[src/rtl/pipeline_ctrl_if.sv]
// Hazard/stall request and stage-control bundle between the core datapath and pipeline_ctrl.
// The master side raises hazard requests; the slave side (pipeline_ctrl) drives the stage controls.
interface pipeline_ctrl_if #(
    parameter int unsigned CNT_W = 32
);
    logic             icache_stall_i;
    logic             dcache_stall_i;
    logic             load_use_i;
    logic             branch_mispred_i;
    logic             mdu_req_i;
    logic             mdu_done_i;
    logic             cnt_clr_i;
    logic             mdu_go_o;
    logic             en_f_o;
    logic             en_d_o;
    logic             en_e_o;
    logic             en_m_o;
    logic             en_w_o;
    logic             flush_d_o;
    logic             flush_e_o;
    logic             flush_m_o;
    logic             flush_w_o;
    logic [CNT_W-1:0] stall_cnt_o;

    modport master (
        output icache_stall_i, dcache_stall_i, load_use_i, branch_mispred_i,
               mdu_req_i, mdu_done_i, cnt_clr_i,
        input  mdu_go_o, en_f_o, en_d_o, en_e_o, en_m_o, en_w_o,
               flush_d_o, flush_e_o, flush_m_o, flush_w_o, stall_cnt_o
    );

    modport slave (
        input  icache_stall_i, dcache_stall_i, load_use_i, branch_mispred_i,
               mdu_req_i, mdu_done_i, cnt_clr_i,
        output mdu_go_o, en_f_o, en_d_o, en_e_o, en_m_o, en_w_o,
               flush_d_o, flush_e_o, flush_m_o, flush_w_o, stall_cnt_o
    );
endinterface

[src/rtl/pipeline_ctrl.sv]
// Stall/flush sequencer for the F/D/E/M/W pipeline: arbitrates cache stalls, MDU waits,
// redirects and load-use bubbles, and counts front-end stall cycles.
module pipeline_ctrl #(
    parameter int unsigned INIT_CYCLES = 4,
    parameter int unsigned CNT_W       = 32
) (
    input  logic           clk_i,
    input  logic           arst_i,
    pipeline_ctrl_if.slave bus
);
    localparam int unsigned INIT_W = $clog2(INIT_CYCLES + 1);
    localparam logic [INIT_W-1:0] INIT_LAST = INIT_W'(INIT_CYCLES - 1);

    typedef enum logic [1:0] {
        ST_INIT  = 2'd0,
        ST_RUN   = 2'd1,
        ST_MWAIT = 2'd2
    } state_t;

    state_t             state_q, state_d;
    logic [INIT_W-1:0]  init_cnt_q, init_cnt_d;
    logic               done_seen_q, done_seen_d;
    logic [CNT_W-1:0]   stall_cnt_q;

    logic       mdu_go;
    logic [4:0] en;     // {f, d, e, m, w}
    logic [3:0] flush;  // {d, e, m, w}

    // Next state and stage controls; outputs depend on the current state and inputs only.
    always_comb begin
        state_d     = state_q;
        init_cnt_d  = init_cnt_q;
        done_seen_d = done_seen_q;
        mdu_go      = 1'b0;
        en          = 5'b11111;
        flush       = 4'b0000;

        case (state_q)
            ST_INIT: begin
                en         = 5'b01111;
                flush      = 4'b1111;
                init_cnt_d = init_cnt_q + INIT_W'(1);
                if (init_cnt_q == INIT_LAST) begin
                    state_d = ST_RUN;
                end
            end

            ST_RUN: begin
                if (bus.dcache_stall_i) begin
                    en    = 5'b00001;
                    flush = 4'b0001;
                end else if (bus.mdu_req_i) begin
                    mdu_go      = 1'b1;
                    en          = 5'b00011;
                    flush       = 4'b0010;
                    done_seen_d = 1'b0;
                    state_d     = ST_MWAIT;
                end else if (bus.branch_mispred_i) begin
                    flush = 4'b1100;
                end else if (bus.load_use_i) begin
                    en    = 5'b00111;
                    flush = 4'b0100;
                end else if (bus.icache_stall_i) begin
                    en    = 5'b01111;
                    flush = 4'b1000;
                end
            end

            ST_MWAIT: begin
                if (bus.dcache_stall_i) begin
                    // A completion arriving under a D-cache stall is remembered until the stall clears.
                    en    = 5'b00001;
                    flush = 4'b0001;
                    if (bus.mdu_done_i) begin
                        done_seen_d = 1'b1;
                    end
                end else if (bus.mdu_done_i || done_seen_q) begin
                    done_seen_d = 1'b0;
                    state_d     = ST_RUN;
                end else begin
                    en    = 5'b00011;
                    flush = 4'b0010;
                end
            end

            default: begin
                en      = 5'b01111;
                flush   = 4'b1111;
                state_d = ST_INIT;
            end
        endcase
    end

    // State, init counter, pending-done flag and saturating stall counter.
    always_ff @(posedge clk_i or posedge arst_i) begin
        if (arst_i) begin
            state_q     <= ST_INIT;
            init_cnt_q  <= '0;
            done_seen_q <= 1'b0;
            stall_cnt_q <= '0;
        end else begin
            state_q     <= state_d;
            init_cnt_q  <= init_cnt_d;
            done_seen_q <= done_seen_d;
            if (bus.cnt_clr_i) begin
                stall_cnt_q <= '0;
            end else if ((state_q != ST_INIT) && !en[4] && (stall_cnt_q != '1)) begin
                stall_cnt_q <= stall_cnt_q + CNT_W'(1);
            end
        end
    end

    assign bus.mdu_go_o    = mdu_go;
    assign bus.en_f_o      = en[4];
    assign bus.en_d_o      = en[3];
    assign bus.en_e_o      = en[2];
    assign bus.en_m_o      = en[1];
    assign bus.en_w_o      = en[0];
    assign bus.flush_d_o   = flush[3];
    assign bus.flush_e_o   = flush[2];
    assign bus.flush_m_o   = flush[1];
    assign bus.flush_w_o   = flush[0];
    assign bus.stall_cnt_o = stall_cnt_q;
endmodule
[src/flat_wrapper.sv]
// flat-port wrapper written by rule: the top's interface ports become plain ports
module pipeline_ctrl_flat 
#(
    parameter int unsigned INIT_CYCLES = 4,
    parameter int unsigned CNT_W       = 32
)
  (clk_i, arst_i, bus_icache_stall_i, bus_dcache_stall_i, bus_load_use_i, bus_branch_mispred_i, bus_mdu_req_i, bus_mdu_done_i, bus_cnt_clr_i, bus_mdu_go_o, bus_en_f_o, bus_en_d_o, bus_en_e_o, bus_en_m_o, bus_en_w_o, bus_flush_d_o, bus_flush_e_o, bus_flush_m_o, bus_flush_w_o, bus_stall_cnt_o);
  pipeline_ctrl_if #(.CNT_W(CNT_W)) bus_i ();
  input  logic clk_i;
  input  logic arst_i;
  input wire logic [$bits(bus_i.icache_stall_i)-1:0] bus_icache_stall_i;
  input wire logic [$bits(bus_i.dcache_stall_i)-1:0] bus_dcache_stall_i;
  input wire logic [$bits(bus_i.load_use_i)-1:0] bus_load_use_i;
  input wire logic [$bits(bus_i.branch_mispred_i)-1:0] bus_branch_mispred_i;
  input wire logic [$bits(bus_i.mdu_req_i)-1:0] bus_mdu_req_i;
  input wire logic [$bits(bus_i.mdu_done_i)-1:0] bus_mdu_done_i;
  input wire logic [$bits(bus_i.cnt_clr_i)-1:0] bus_cnt_clr_i;
  output wire logic [$bits(bus_i.mdu_go_o)-1:0] bus_mdu_go_o;
  output wire logic [$bits(bus_i.en_f_o)-1:0] bus_en_f_o;
  output wire logic [$bits(bus_i.en_d_o)-1:0] bus_en_d_o;
  output wire logic [$bits(bus_i.en_e_o)-1:0] bus_en_e_o;
  output wire logic [$bits(bus_i.en_m_o)-1:0] bus_en_m_o;
  output wire logic [$bits(bus_i.en_w_o)-1:0] bus_en_w_o;
  output wire logic [$bits(bus_i.flush_d_o)-1:0] bus_flush_d_o;
  output wire logic [$bits(bus_i.flush_e_o)-1:0] bus_flush_e_o;
  output wire logic [$bits(bus_i.flush_m_o)-1:0] bus_flush_m_o;
  output wire logic [$bits(bus_i.flush_w_o)-1:0] bus_flush_w_o;
  output wire logic [$bits(bus_i.stall_cnt_o)-1:0] bus_stall_cnt_o;
  assign bus_i.icache_stall_i = bus_icache_stall_i;
  assign bus_i.dcache_stall_i = bus_dcache_stall_i;
  assign bus_i.load_use_i = bus_load_use_i;
  assign bus_i.branch_mispred_i = bus_branch_mispred_i;
  assign bus_i.mdu_req_i = bus_mdu_req_i;
  assign bus_i.mdu_done_i = bus_mdu_done_i;
  assign bus_i.cnt_clr_i = bus_cnt_clr_i;
  assign bus_mdu_go_o = bus_i.mdu_go_o;
  assign bus_en_f_o = bus_i.en_f_o;
  assign bus_en_d_o = bus_i.en_d_o;
  assign bus_en_e_o = bus_i.en_e_o;
  assign bus_en_m_o = bus_i.en_m_o;
  assign bus_en_w_o = bus_i.en_w_o;
  assign bus_flush_d_o = bus_i.flush_d_o;
  assign bus_flush_e_o = bus_i.flush_e_o;
  assign bus_flush_m_o = bus_i.flush_m_o;
  assign bus_flush_w_o = bus_i.flush_w_o;
  assign bus_stall_cnt_o = bus_i.stall_cnt_o;
  pipeline_ctrl #(.INIT_CYCLES(INIT_CYCLES), .CNT_W(CNT_W)) u_core (.clk_i(clk_i), .arst_i(arst_i), .bus(bus_i));
endmodule
[config.mk]
export PLATFORM = ihp-sg13g2
export DESIGN_NAME = pipeline_ctrl_flat
export DESIGN_NICKNAME = d
export VERILOG_FILES = /design/src/rtl/pipeline_ctrl_if.sv /design/src/rtl/pipeline_ctrl.sv /design/src/flat_wrapper.sv
export SDC_FILE = /design/constraint.sdc
export NUM_CORES = 1
export LEC_CHECK = 0
export ABC_AREA = 1
export BUFFER_PORTS_ARGS = -buffer_cell sg13g2_buf_2
export CORE_ASPECT_RATIO = 1.75
export CORE_MARGIN = 20
export CORE_UTILIZATION = 25
export CTS_BUF_LIST = sg13g2_buf_8
export CTS_CLUSTER_DIAMETER = 80
export DETAILED_ROUTE_END_ITERATION = 10
export GPL_TIMING_DRIVEN = 0
export SYNTH_ARGS = -nofsm -noshare
export SYNTH_HDL_FRONTEND = slang
export SYNTH_SLANG_ARGS = --single-unit
[constraint.sdc]
create_clock -name clk_i -period 3.45 [get_ports clk_i]
set_input_delay 0.69 -clock clk_i [delete_from_list [all_inputs] [get_ports clk_i]]
set_output_delay 0.69 -clock clk_i [all_outputs]
set_load 0.01 [all_outputs]
==> flow_summary.yaml, run 1 <==
power_and_ir_drop:
  p_leak_nw: 704
  pwr-share-clk_pct: 22.8
  combinationalPowerShare_pct: 26.7
  seqPwrFrac_pct: 50.5
  switching_share_pct: 27.7
  ir_drop_mv: 4.56
  cellPowerDensity_nw_per_um2: 276
  p_int_mw: 1.01
  switching_power_mw: 0.387
hold_path:
  min_path_type: "flop to flop"
logic_synthesis:
  synthSimpleGateAreaFrac_pct: 41.0
  synth_warnings: 1
  ys_ff_latch: 38
  ys_types: 21
  syn_avg_cell_area_um2: 12.9
  synth.net_count: 330
  syn_inst: 321
  ys_seq_area_share_pct: 44.9
  synth_compound_area_share_pct: 4.25
  yosysTopAreaCellShare_pct: 44.9
  synth_comb_area_leader: "simple AND/OR/NAND/NOR gates"
  synth-xor-area-share_pct: 1.75
  ys_top_cells_by_area: "dfrbpq_1 45%, nand2_1 14%, nand3_1 7.4%"
  synthMuxAreaShare_pct: 0
  netlist_area_um2: 4140
  synth_top_cell_by_area: "dfrbpq_1"
drt:
  dr_total_vias: 2414
  drt_iter0_drc: 198
  drt-pass1-iter-count: 4
  wl_per_cell_um: 23.6
  routed_wl_mm: 9.77
  via_per_inst: 5.83
  drc: 0
  antenna_left: 0
sta:
  fin_crit_sh_pct: 92.0
  finalClockSkew_ns: 0.00318
  tns_ns: 0
  finalCriticalPeriod_ns: 3.17
  max_slew.worst_pin.slew_ns: 0.340
  hold_viol_final: 0
  setup_viol: 0
  max_freq_mhz: 315
  setup_ws_ns: 0.277
  drv_fanout: 0
  slew_headroom_pct: 86.4
  drv_slew: 0
critical_path:
  critPathTopFamily: "simple AND/OR/NAND/NOR gates"
  crit_type: "flop to flop"
  required_ns: 3.50
  crit_buf_inv: 4
  path_max_fanout: 8
  crit_arrival_ns: 3.23
  path_cells: "nand2_2 > nor3_2 > nand4_1 > nor3_2 > nand4_1 > buf_2 > nor3_2 > nand4_1 > nor3_2 > nand4_1 > buf_2 > nor3_2 > nand3_1 > nor3_2 > nand3_1 > nand2_2 > buf_1 > buf_1 > nand3_1 > nand2_1"
  start_kind: "flop"
  crit_slowest_cell: "dfrbpq_1"
  endpoint_kind: "flop"
  path_common_cell: "nor3_2"
  crit_path_max_incr_delay_ns: 0.24
grt:
  antenna_found_initial: 0
  grt_max_degree: 9
  grt-ovfl-total: 0
  grt_use_total_pct: 4.63
  grt_pass1_vias: 2207
  grt_pass1_wl_mm: 14.6
outcome:
  status: "complete, no violations"
layout:
  num_antenna_cells: 0
  drive_above_1_share_pct: 17.6
  area_growth_pct: 22.1
  final-seq-area_um2: 1860
  layout.cells.non_filler: 414
  multi_input_area_um2: 1950
  fill_cells: 1119
  final_nets: 423
job:
  cap_violations: 0
clock_tree:
  cts_tree: "done"
  cts_max_path_buffers: 2
  cts_hold_buffers: 0
  clock_latency_ns: 0.17
  htree_levels: 3
  clkTransAtPathRegs_ns: 0.03
  clkSinkCount: 38
  cts_root_buf: "buf_8"
  numCtsBuffers: 9
placed_design:
  dp_hpwl_mm: 7.49
  gp_congestion: 0.536
  io_buffer_count: 48
  place_inst: 386
  pre_cts_ws_ns: -0.116
die:
  ioPinCount: 51
  start_util_pct: 25.7
  rows: 44
  die-area_um2: 28900
  die_h_um: 210
  die_x_um: 137
  n_tap_cell: 0
  core-area_um2: 16100
## worst paths after layout
| kind | start | endpoint | slack, ns | cells after the start |
|---|---|---|---|---|
| min | u_core.init_cnt_q[2]$_DFFE_PP0P_ | u_core.init_cnt_q[2]$_DFFE_PP0P_ | 0.28 | 1 |
| min reg2reg | u_core.init_cnt_q[2]$_DFFE_PP0P_ | u_core.init_cnt_q[2]$_DFFE_PP0P_ | 0.28 | 1 |
| max | u_core.bus.stall_cnt_o[0]$_DFFE_PP0P_ | u_core.bus.stall_cnt_o[25]$_DFFE_PP0P_ | 0.28 | 20 |
| max in group asynchronous | arst_i | u_core.bus.stall_cnt_o[5]$_DFFE_PP0P_ | 1.92 | 5 |
| max reg2reg | u_core.bus.stall_cnt_o[0]$_DFFE_PP0P_ | u_core.bus.stall_cnt_o[25]$_DFFE_PP0P_ | 0.28 | 20 |
| min in group asynchronous | arst_i | u_core.bus.stall_cnt_o[8]$_DFFE_PP0P_ | 0.94 | 3 |
## metrics by stage
stage / cell area, µm² / utilization [%] / hold WS (ns) / power, mW
finish: 5060 / 31.4 / 0.283 / 1.40
global route: 5060 / 31.4 / 0.296 / 1.47
CTS: 4950 / 30.7 / 0.288 / 1.39
detailed placement: 4700 / 29.2 / 0.277 / 1.07
global placement: 4580 / 28.4 / 0.274 / 1.05
floorplan: 4140 / - / 0.262 / 0.922
## Yosys cell counts
library cell,instances
a21o_1,1
a21oi_1,8
and2_1,2
buf_1,11
buf_2,2
dfrbpq_1,38
inv_1,42
nand2_1,79
nand2_2,3
nand2b_1,2
nand3_1,34
nand4_1,8
nor2_1,36
nor2b_1,5
nor3_1,27
nor3_2,6
nor4_1,1
o21ai_1,10
tiehi,1
xnor2_1,2
xor2_1,3
## cells in the final DEF, fill, tap and decap left out, types with 8 or more instances in the layout
master,count
o21ai_1,10
buf_8,9
nand2_1,79
nand4_1,8
nor3_1,27
nor2_1,36
buf_2,55
buf_1,40
nand3_1,34
dfrbpq_1,38
a21oi_1,8
inv_1,44
## metal layers
metal   GRT usage, %  vias up  wire length (µm)
Metal1             -     1246                 -
Metal3          6.46       90              3900
Metal5             0        -                 0
Metal4             0        0               411
Metal2          12.9     1078              5460
## power groups by stage
| stage | registers, mW | clock network (mW) | logic [mW] |
|---|---|---|---|
| floorplan | 0.707 | 0 | 0.215 |
| global placement | 0.710 | 0 | 0.335 |
| detailed placement | 0.709 | 0 | 0.365 |
| CTS | 0.705 | 0.323 | 0.366 |
| global route | 0.709 | 0.340 | 0.417 |
| finish | 0.705 | 0.318 | 0.373 |
## cell type report
type | count | area share [%]
buffer | 13 | 1.94
clock buffer | 9 | 4.20
clock inverter | 2 | 0.215
inverter | 42 | 4.52
multi-input combinational | 227 | 38.5
sequential | 38 | 36.8
tie | 1 | 0.144
timing repair buffer | 82 | 13.7
## logic make-up after synthesis
kind of cell              Yosys count
AOI/OAI and AO/OA                  19
other                               1
xor gates and xnor gates            5
and+or+nand+nor                   203
buffers and inverters              55
DFF                                38
## flip-flops by register name, summed over array words and instances, names as in the netlist
register                flops
u_core.bus.stall_cnt_o     32
u_core.init_cnt_q           3
u_core.state_q              2
u_core.done_seen_q          1
## what timing repair did
| item | in CTS | in global routing |
|---|---|---|
| endpoints found under the setup margin | 26 | 28 |
| setup buffers | 3 | 14 |
| gates resized for setup | 0 | 3 |
| pin swaps | 2 | 9 |
| cloned | 0 | 0 |
Note: power is estimated with default switching activity, not from simulation.
==> run 2, diff against run 1 <==
--- a/config.mk
+++ b/config.mk
@@ -13,7 +13,6 @@
 export CTS_BUF_LIST = sg13g2_buf_8
 export CTS_CLUSTER_DIAMETER = 80
 export DETAILED_ROUTE_END_ITERATION = 10
-export GPL_TIMING_DRIVEN = 0
 export SYNTH_ARGS = -nofsm -noshare
 export SYNTH_HDL_FRONTEND = slang
 export SYNTH_SLANG_ARGS = --single-unit
==> run 2 against run 1 <==
  * Global-route usage is 0.40 points lower
  * Clock skew is 0.0010 ns higher
  * Sequential power hardly changed
  * Sequential share of layout area is 1.2 points higher
  * Combinational power is 8.0% lower
  * Final cell count is 5.1% lower
  * Hold slack hardly changed
  * Clock power is 2% lower
  * Count of clock-buffer cells in the layout stayed put
  * Via count is 8.2% lower
  * Critical path type unchanged
  * Largest power group unchanged
==> flow_summary.yaml, run 2 (same netlist as run 1, synthesis figures left out) <==
critical_path:
  crit_slowest_cell: "dfrbpq_1"
  crit_start: "u_core.bus.stall_cnt_o[0]$_DFFE_PP0P_"
  r2r_setup_slack_ns: 0.32
  crit_path_max_incr_delay_ns: 0.24
  path_max_fanout: 8
  critPathTopFamily: "simple AND/OR/NAND/NOR gates"
  endpoint_kind: "flop"
  crit_buf_inv: 5
  path_common_cell: "nor3_2"
  required_ns: 3.50
  start_kind: "flop"
  crit_arrival_ns: 3.18
  crit_type: "flop to flop"
  rr_startpoint: "u_core.bus.stall_cnt_o[0]$_DFFE_PP0P_"
  path_cells: "nand2_2 > nor3_2 > nand4_1 > buf_2 > nor3_2 > nand4_1 > buf_2 > nor3_2 > nand4_1 > nor3_2 > nand4_1 > buf_2 > nor3_2 > nand3_1 > nor3_2 > nand3_1 > nand2_2 > buf_1 > buf_2 > nand3_1 > nand2_1"
drt:
  dr_total_vias: 2216
  antenna_left: 0
  wl_per_cell_um: 22.1
  routed_wl_mm: 8.69
  via_per_inst: 5.64
  drt_iter0_drc: 109
  drc: 0
  drt-pass1-iter-count: 4
placed_design:
  io_buffer_count: 49
  pre_cts_ws_ns: 0.231
  place_inst: 378
  dp_hpwl_mm: 6.99
  placed_area_um2: 4640
  gp_congestion: 0.541
clock_tree:
  clkSinkCount: 38
  clkTransAtPathRegs_ns: 0.03
  cts_max_path_buffers: 2
  cts_hold_buffers: 0
  numCtsBuffers: 9
  clock_latency_ns: 0.17
  cts_root_buf: "buf_8"
  htree_levels: 3
  cts_tree: "done"
sta:
  drv_slew: 0
  max_slew.worst_pin.slew_ns: 0.328
  max_freq_mhz: 320
  slew_headroom_pct: 86.9
  setup_ws_ns: 0.322
  setup_viol: 0
  hold_viol_final: 0
  hold_ws_ns: 0.283
  drv_fanout: 0
  finalCriticalPeriod_ns: 3.13
  finalClockSkew_ns: 0.00419
  tns_ns: 0
  fin_crit_sh_pct: 90.7
grt:
  grt_pass1_wl_mm: 13.8
  grt_pass1_vias: 2180
  grt_max_degree: 9
  grt-ovfl-total: 0
  antenna_found_initial: 0
  grt_use_total_pct: 4.23
die:
  ioPinCount: 51
  n_tap_cell: 0
  die-area_um2: 28900
  die_x_um: 137
  core-area_um2: 16100
  rows: 44
  start_util_pct: 25.7
  die_h_um: 210
layout:
  final_common_cell: "nand2_1"
  design_area_um2: 4900
  drive_above_1_share_pct: 18.1
  fill_cells: 1129
  final_nets: 402
  layout.cells.non_filler: 393
  final_cell_mix: "79 x nand2_1, 53 x buf_2, 44 x inv_1, 38 x dfrbpq_1, 36 x nor2_1"
  num_antenna_cells: 0
  postLayoutCoreUtil_pct: 30.4
  area_growth_pct: 18.3
  largest_reg_flops: 32
outcome:
  status: "complete, no violations"
power_and_ir_drop:
  power.total_mw: 1.36
  p_leak_nw: 713
  ir_drop_mv: 2.60
  cellPowerDensity_nw_per_um2: 277
hold_path:
  hold_path_startpoint: "u_core.init_cnt_q[1]$_DFFE_PP0P_"
  min_path_type: "flop to flop"
job:
  cap_violations: 0
-- run 2: layout make-up --
class                      count  area, µm²  share of cell area, %
clock buffer                   9        212                   4.33
clock inverter                 2       10.9                  0.222
inverter                      42        229                   4.66
multi-input combinational    227       1950                   39.7
sequential                    38       1860                   38.0
tie                            1       7.26                  0.148
timing repair buffer          74        633                   12.9
-- run 2: path summary, 6_finish.rpt --
path / to / cells past startpoint
max: u_core.bus.stall_cnt_o[17]$_DFFE_PP0P_ / 21
min: u_core.init_cnt_q[1]$_DFFE_PP0P_ / 2
max reg2reg: u_core.bus.stall_cnt_o[17]$_DFFE_PP0P_ / 21
min reg2reg: u_core.init_cnt_q[1]$_DFFE_PP0P_ / 2
max in group asynchronous: u_core.bus.stall_cnt_o[22]$_DFFE_PP0P_ / 5
min in group asynchronous: u_core.bus.stall_cnt_o[26]$_DFFE_PP0P_ / 2
-- run 2: routing by layer --
layer	up-vias	track usage [%]	wire length, µm
Metal1	1204	-	-
Metal2	959	11.2	4770
Metal3	51	6.31	3680
Metal4	2	0	234
Metal5	-	0	3
-- run 2: report_power, final --
part	total (mW)	internal [mW]	switching, mW
Sequential	0.705	0.675	0.0297
Clock	0.311	0.193	0.117
Combinational	0.343	0.126	0.216
-- run 2: worst register-to-register path, delay by kind of cell, from the launching register on --
family | cells | stage delay [ns]
buf+inv | 5 | 0.67
flops | 1 | 0.24
simple gates | 16 | 2.10
-- run 2: timing repair --
| action | in CTS | in global routing |
|---|---|---|
| resized for setup | 0 | 1 |
| setup endpoints to repair | 0 | 25 |
| setup buffers | 0 | 4 |
==> run 3, diff against run 2 <==
--- a/config.mk
+++ b/config.mk
@@ -7,12 +7,15 @@
 export LEC_CHECK = 0
 export ABC_AREA = 1
 export BUFFER_PORTS_ARGS = -buffer_cell sg13g2_buf_2
+export CELL_PAD_IN_SITES_DETAIL_PLACEMENT = 1
+export CELL_PAD_IN_SITES_GLOBAL_PLACEMENT = 1
 export CORE_ASPECT_RATIO = 1.75
 export CORE_MARGIN = 20
 export CORE_UTILIZATION = 25
 export CTS_BUF_LIST = sg13g2_buf_8
 export CTS_CLUSTER_DIAMETER = 80
 export DETAILED_ROUTE_END_ITERATION = 10
+export PLACE_DENSITY_LB_ADDON = 0.1
 export SYNTH_ARGS = -nofsm -noshare
 export SYNTH_HDL_FRONTEND = slang
 export SYNTH_SLANG_ARGS = --single-unit
==> run 3 against run 2 <==
  * Maximum frequency is 2.5% higher
  * Design area is 0.41% higher
  * Setup slack better by 0.075 ns
==> flow_summary.yaml, run 3 (same netlist as run 1, synthesis figures left out) <==
grt:
  grt_max_degree: 9
  grt-ovfl-total: 0
  grt_use_total_pct: 5.01
  antenna_found_initial: 0
  grt_pass1_wl_mm: 15.7
  grt_pass1_vias: 2300
drt:
  drt-pass1-iter-count: 4
  wl_per_cell_um: 25.4
  dr_wl_metal3_mm: 3.88
  routed_wl_mm: 10.0
  via_per_inst: 5.66
  metal2Wirelength_mm: 6.05
  drc: 0
  dr_total_vias: 2241
  drt_iter0_drc: 79
  antenna_left: 0
  dr_wl_metal4_um: 112
sta:
  slew_headroom_pct: 84.4
  tns_ns: 0
  max_slew.worst_pin.slew_ns: 0.391
  hold_ws_ns: 0.286
  drv_fanout: 0
  drv_slew: 0
  setup_ws_ns: 0.398
  setup_viol: 0
  finalCriticalPeriod_ns: 3.05
  finalClockSkew_ns: 0.00229
  hold_viol_final: 0
  max_freq_mhz: 328
  rsz0062_at_grt: "no"
  fin_crit_sh_pct: 88.5
hold_path:
  min_path_type: "flop to flop"
  hold_path_end: "u_core.init_cnt_q[2]$_DFFE_PP0P_"
  hold_path_startpoint: "u_core.init_cnt_q[2]$_DFFE_PP0P_"
  hold_depth: 1
layout:
  postLayoutCoreUtil_pct: 30.5
  largest_reg_flops: 32
  drive_above_1_share_pct: 17.7
  final_cell_mix: "79 x nand2_1, 52 x buf_2, 44 x inv_1, 38 x dfrbpq_1, 36 x nor2_1"
  final_common_cell: "nand2_1"
  final_nets: 405
  layout.cells.non_filler: 396
  num_antenna_cells: 0
  area_growth_pct: 18.8
  design_area_um2: 4920
critical_path:
  r2r_setup_slack_ns: 0.40
  required_ns: 3.51
  reg2reg_to: "u_core.bus.stall_cnt_o[17]$_DFFE_PP0P_"
  endpoint_kind: "flop"
  crit_arrival_ns: 3.11
  crit_type: "flop to flop"
  rr_startpoint: "u_core.bus.stall_cnt_o[0]$_DFFE_PP0P_"
  r2r_cells: 20
  start_kind: "flop"
  path_max_fanout: 6
clock_tree:
  clock_latency_ns: 0.18
  numCtsBuffers: 9
  cts_hold_buffers: 0
  cts_tree: "done"
  clkTransAtPathRegs_ns: 0.03
  htree_levels: 3
  cts_max_path_buffers: 2
  cts_root_buf: "buf_8"
  clkSinkCount: 38
job:
  cap_violations: 0
outcome:
  status: "complete, no violations"
power_and_ir_drop:
  p_leak_nw: 675
  ir_drop_mv: 2.31
  power.total_mw: 1.37
  cellPowerDensity_nw_per_um2: 279
die:
  n_tap_cell: 0
  rows: 44
  core-area_um2: 16100
  ioPinCount: 51
  die-area_um2: 28900
  die_h_um: 210
  die_x_um: 137
  start_util_pct: 25.7
placed_design:
  gp_congestion: 0.516
  place_inst: 380
  placed_area_um2: 4660
  pre_cts_ws_ns: 0.275
  io_buffer_count: 49
  dp_hpwl_mm: 8.26
[run 3: changes by cell type in the layout (fill, tap and decap cells not counted), sizes merged]
cell  before  now
buf       83   86
[run 3: repair_timing]
action                                  CTS  global route
endpoints found under the setup margin    0            25
setup buffers                             0             5
endpoints found under the hold margin     0             0
gates resized for setup                   0             0
[run 3: worst max-delay path by stage]
stage	startpoint	to	slack (ns)	cells after the start
detailed placement	u_core.bus.stall_cnt_o[0]$_DFFE_PP0P_	u_core.bus.stall_cnt_o[17]$_DFFE_PP0P_	0.28	18
global route	u_core.bus.stall_cnt_o[0]$_DFFE_PP0P_	u_core.bus.stall_cnt_o[17]$_DFFE_PP0P_	0.002	20
CTS	u_core.bus.stall_cnt_o[0]$_DFFE_PP0P_	u_core.bus.stall_cnt_o[17]$_DFFE_PP0P_	0.26	18
finish	u_core.bus.stall_cnt_o[0]$_DFFE_PP0P_	u_core.bus.stall_cnt_o[17]$_DFFE_PP0P_	0.40	20
global placement	u_core.bus.stall_cnt_o[0]$_DFFE_PP0P_	u_core.bus.stall_cnt_o[16]$_DFFE_PP0P_	0.42	18
floorplan	u_core.bus.stall_cnt_o[0]$_DFFE_PP0P_	u_core.bus.stall_cnt_o[20]$_DFFE_PP0P_	0.75	18
[run 3: power breakdown]
part	internal, mW	switching (mW)	total, mW
logic	0.129	0.227	0.356
registers	0.675	0.0309	0.706
clock network	0.193	0.117	0.311
[run 3: layout make-up]
type                    instances  area, µm²
clock buffers                   9        212
clock inverters                 2       10.9
fillers                      1252      11200
inverters                      42        229
multi-input cells             227       1950
flip-flops and latches         38       1860
tie cells                       1       7.26
repair buffers                 77        653
[run 3: critical path, stage by stage, from the launching register on]
cell and delay, ns:
dfrbpq_1 0.24, nand2_2 0.09, nor3_2 0.13, nand4_1 0.12, buf_2 0.11, nor3_2 0.11
nand4_1 0.11, buf_2 0.11, nor3_2 0.13, nand4_1 0.21, nor3_2 0.17, nand4_1 0.17
nor3_2 0.16, nand3_1 0.21, nor3_2 0.13, nand3_1 0.14, nand2_2 0.09, buf_1 0.16
buf_1 0.18, nand3_1 0.10, nand2_1 0.05
[run 3: routing by layer]
layer | up-vias | global-route usage, % | part of all wire, %
Metal3 | 23 | 6.82 | 39
Metal1 | 1216 | - | -
Metal2 | 1000 | 14.2 | 60
Metal4 | 2 | 0 | 1.1
Metal5 | - | 0 | 0.010
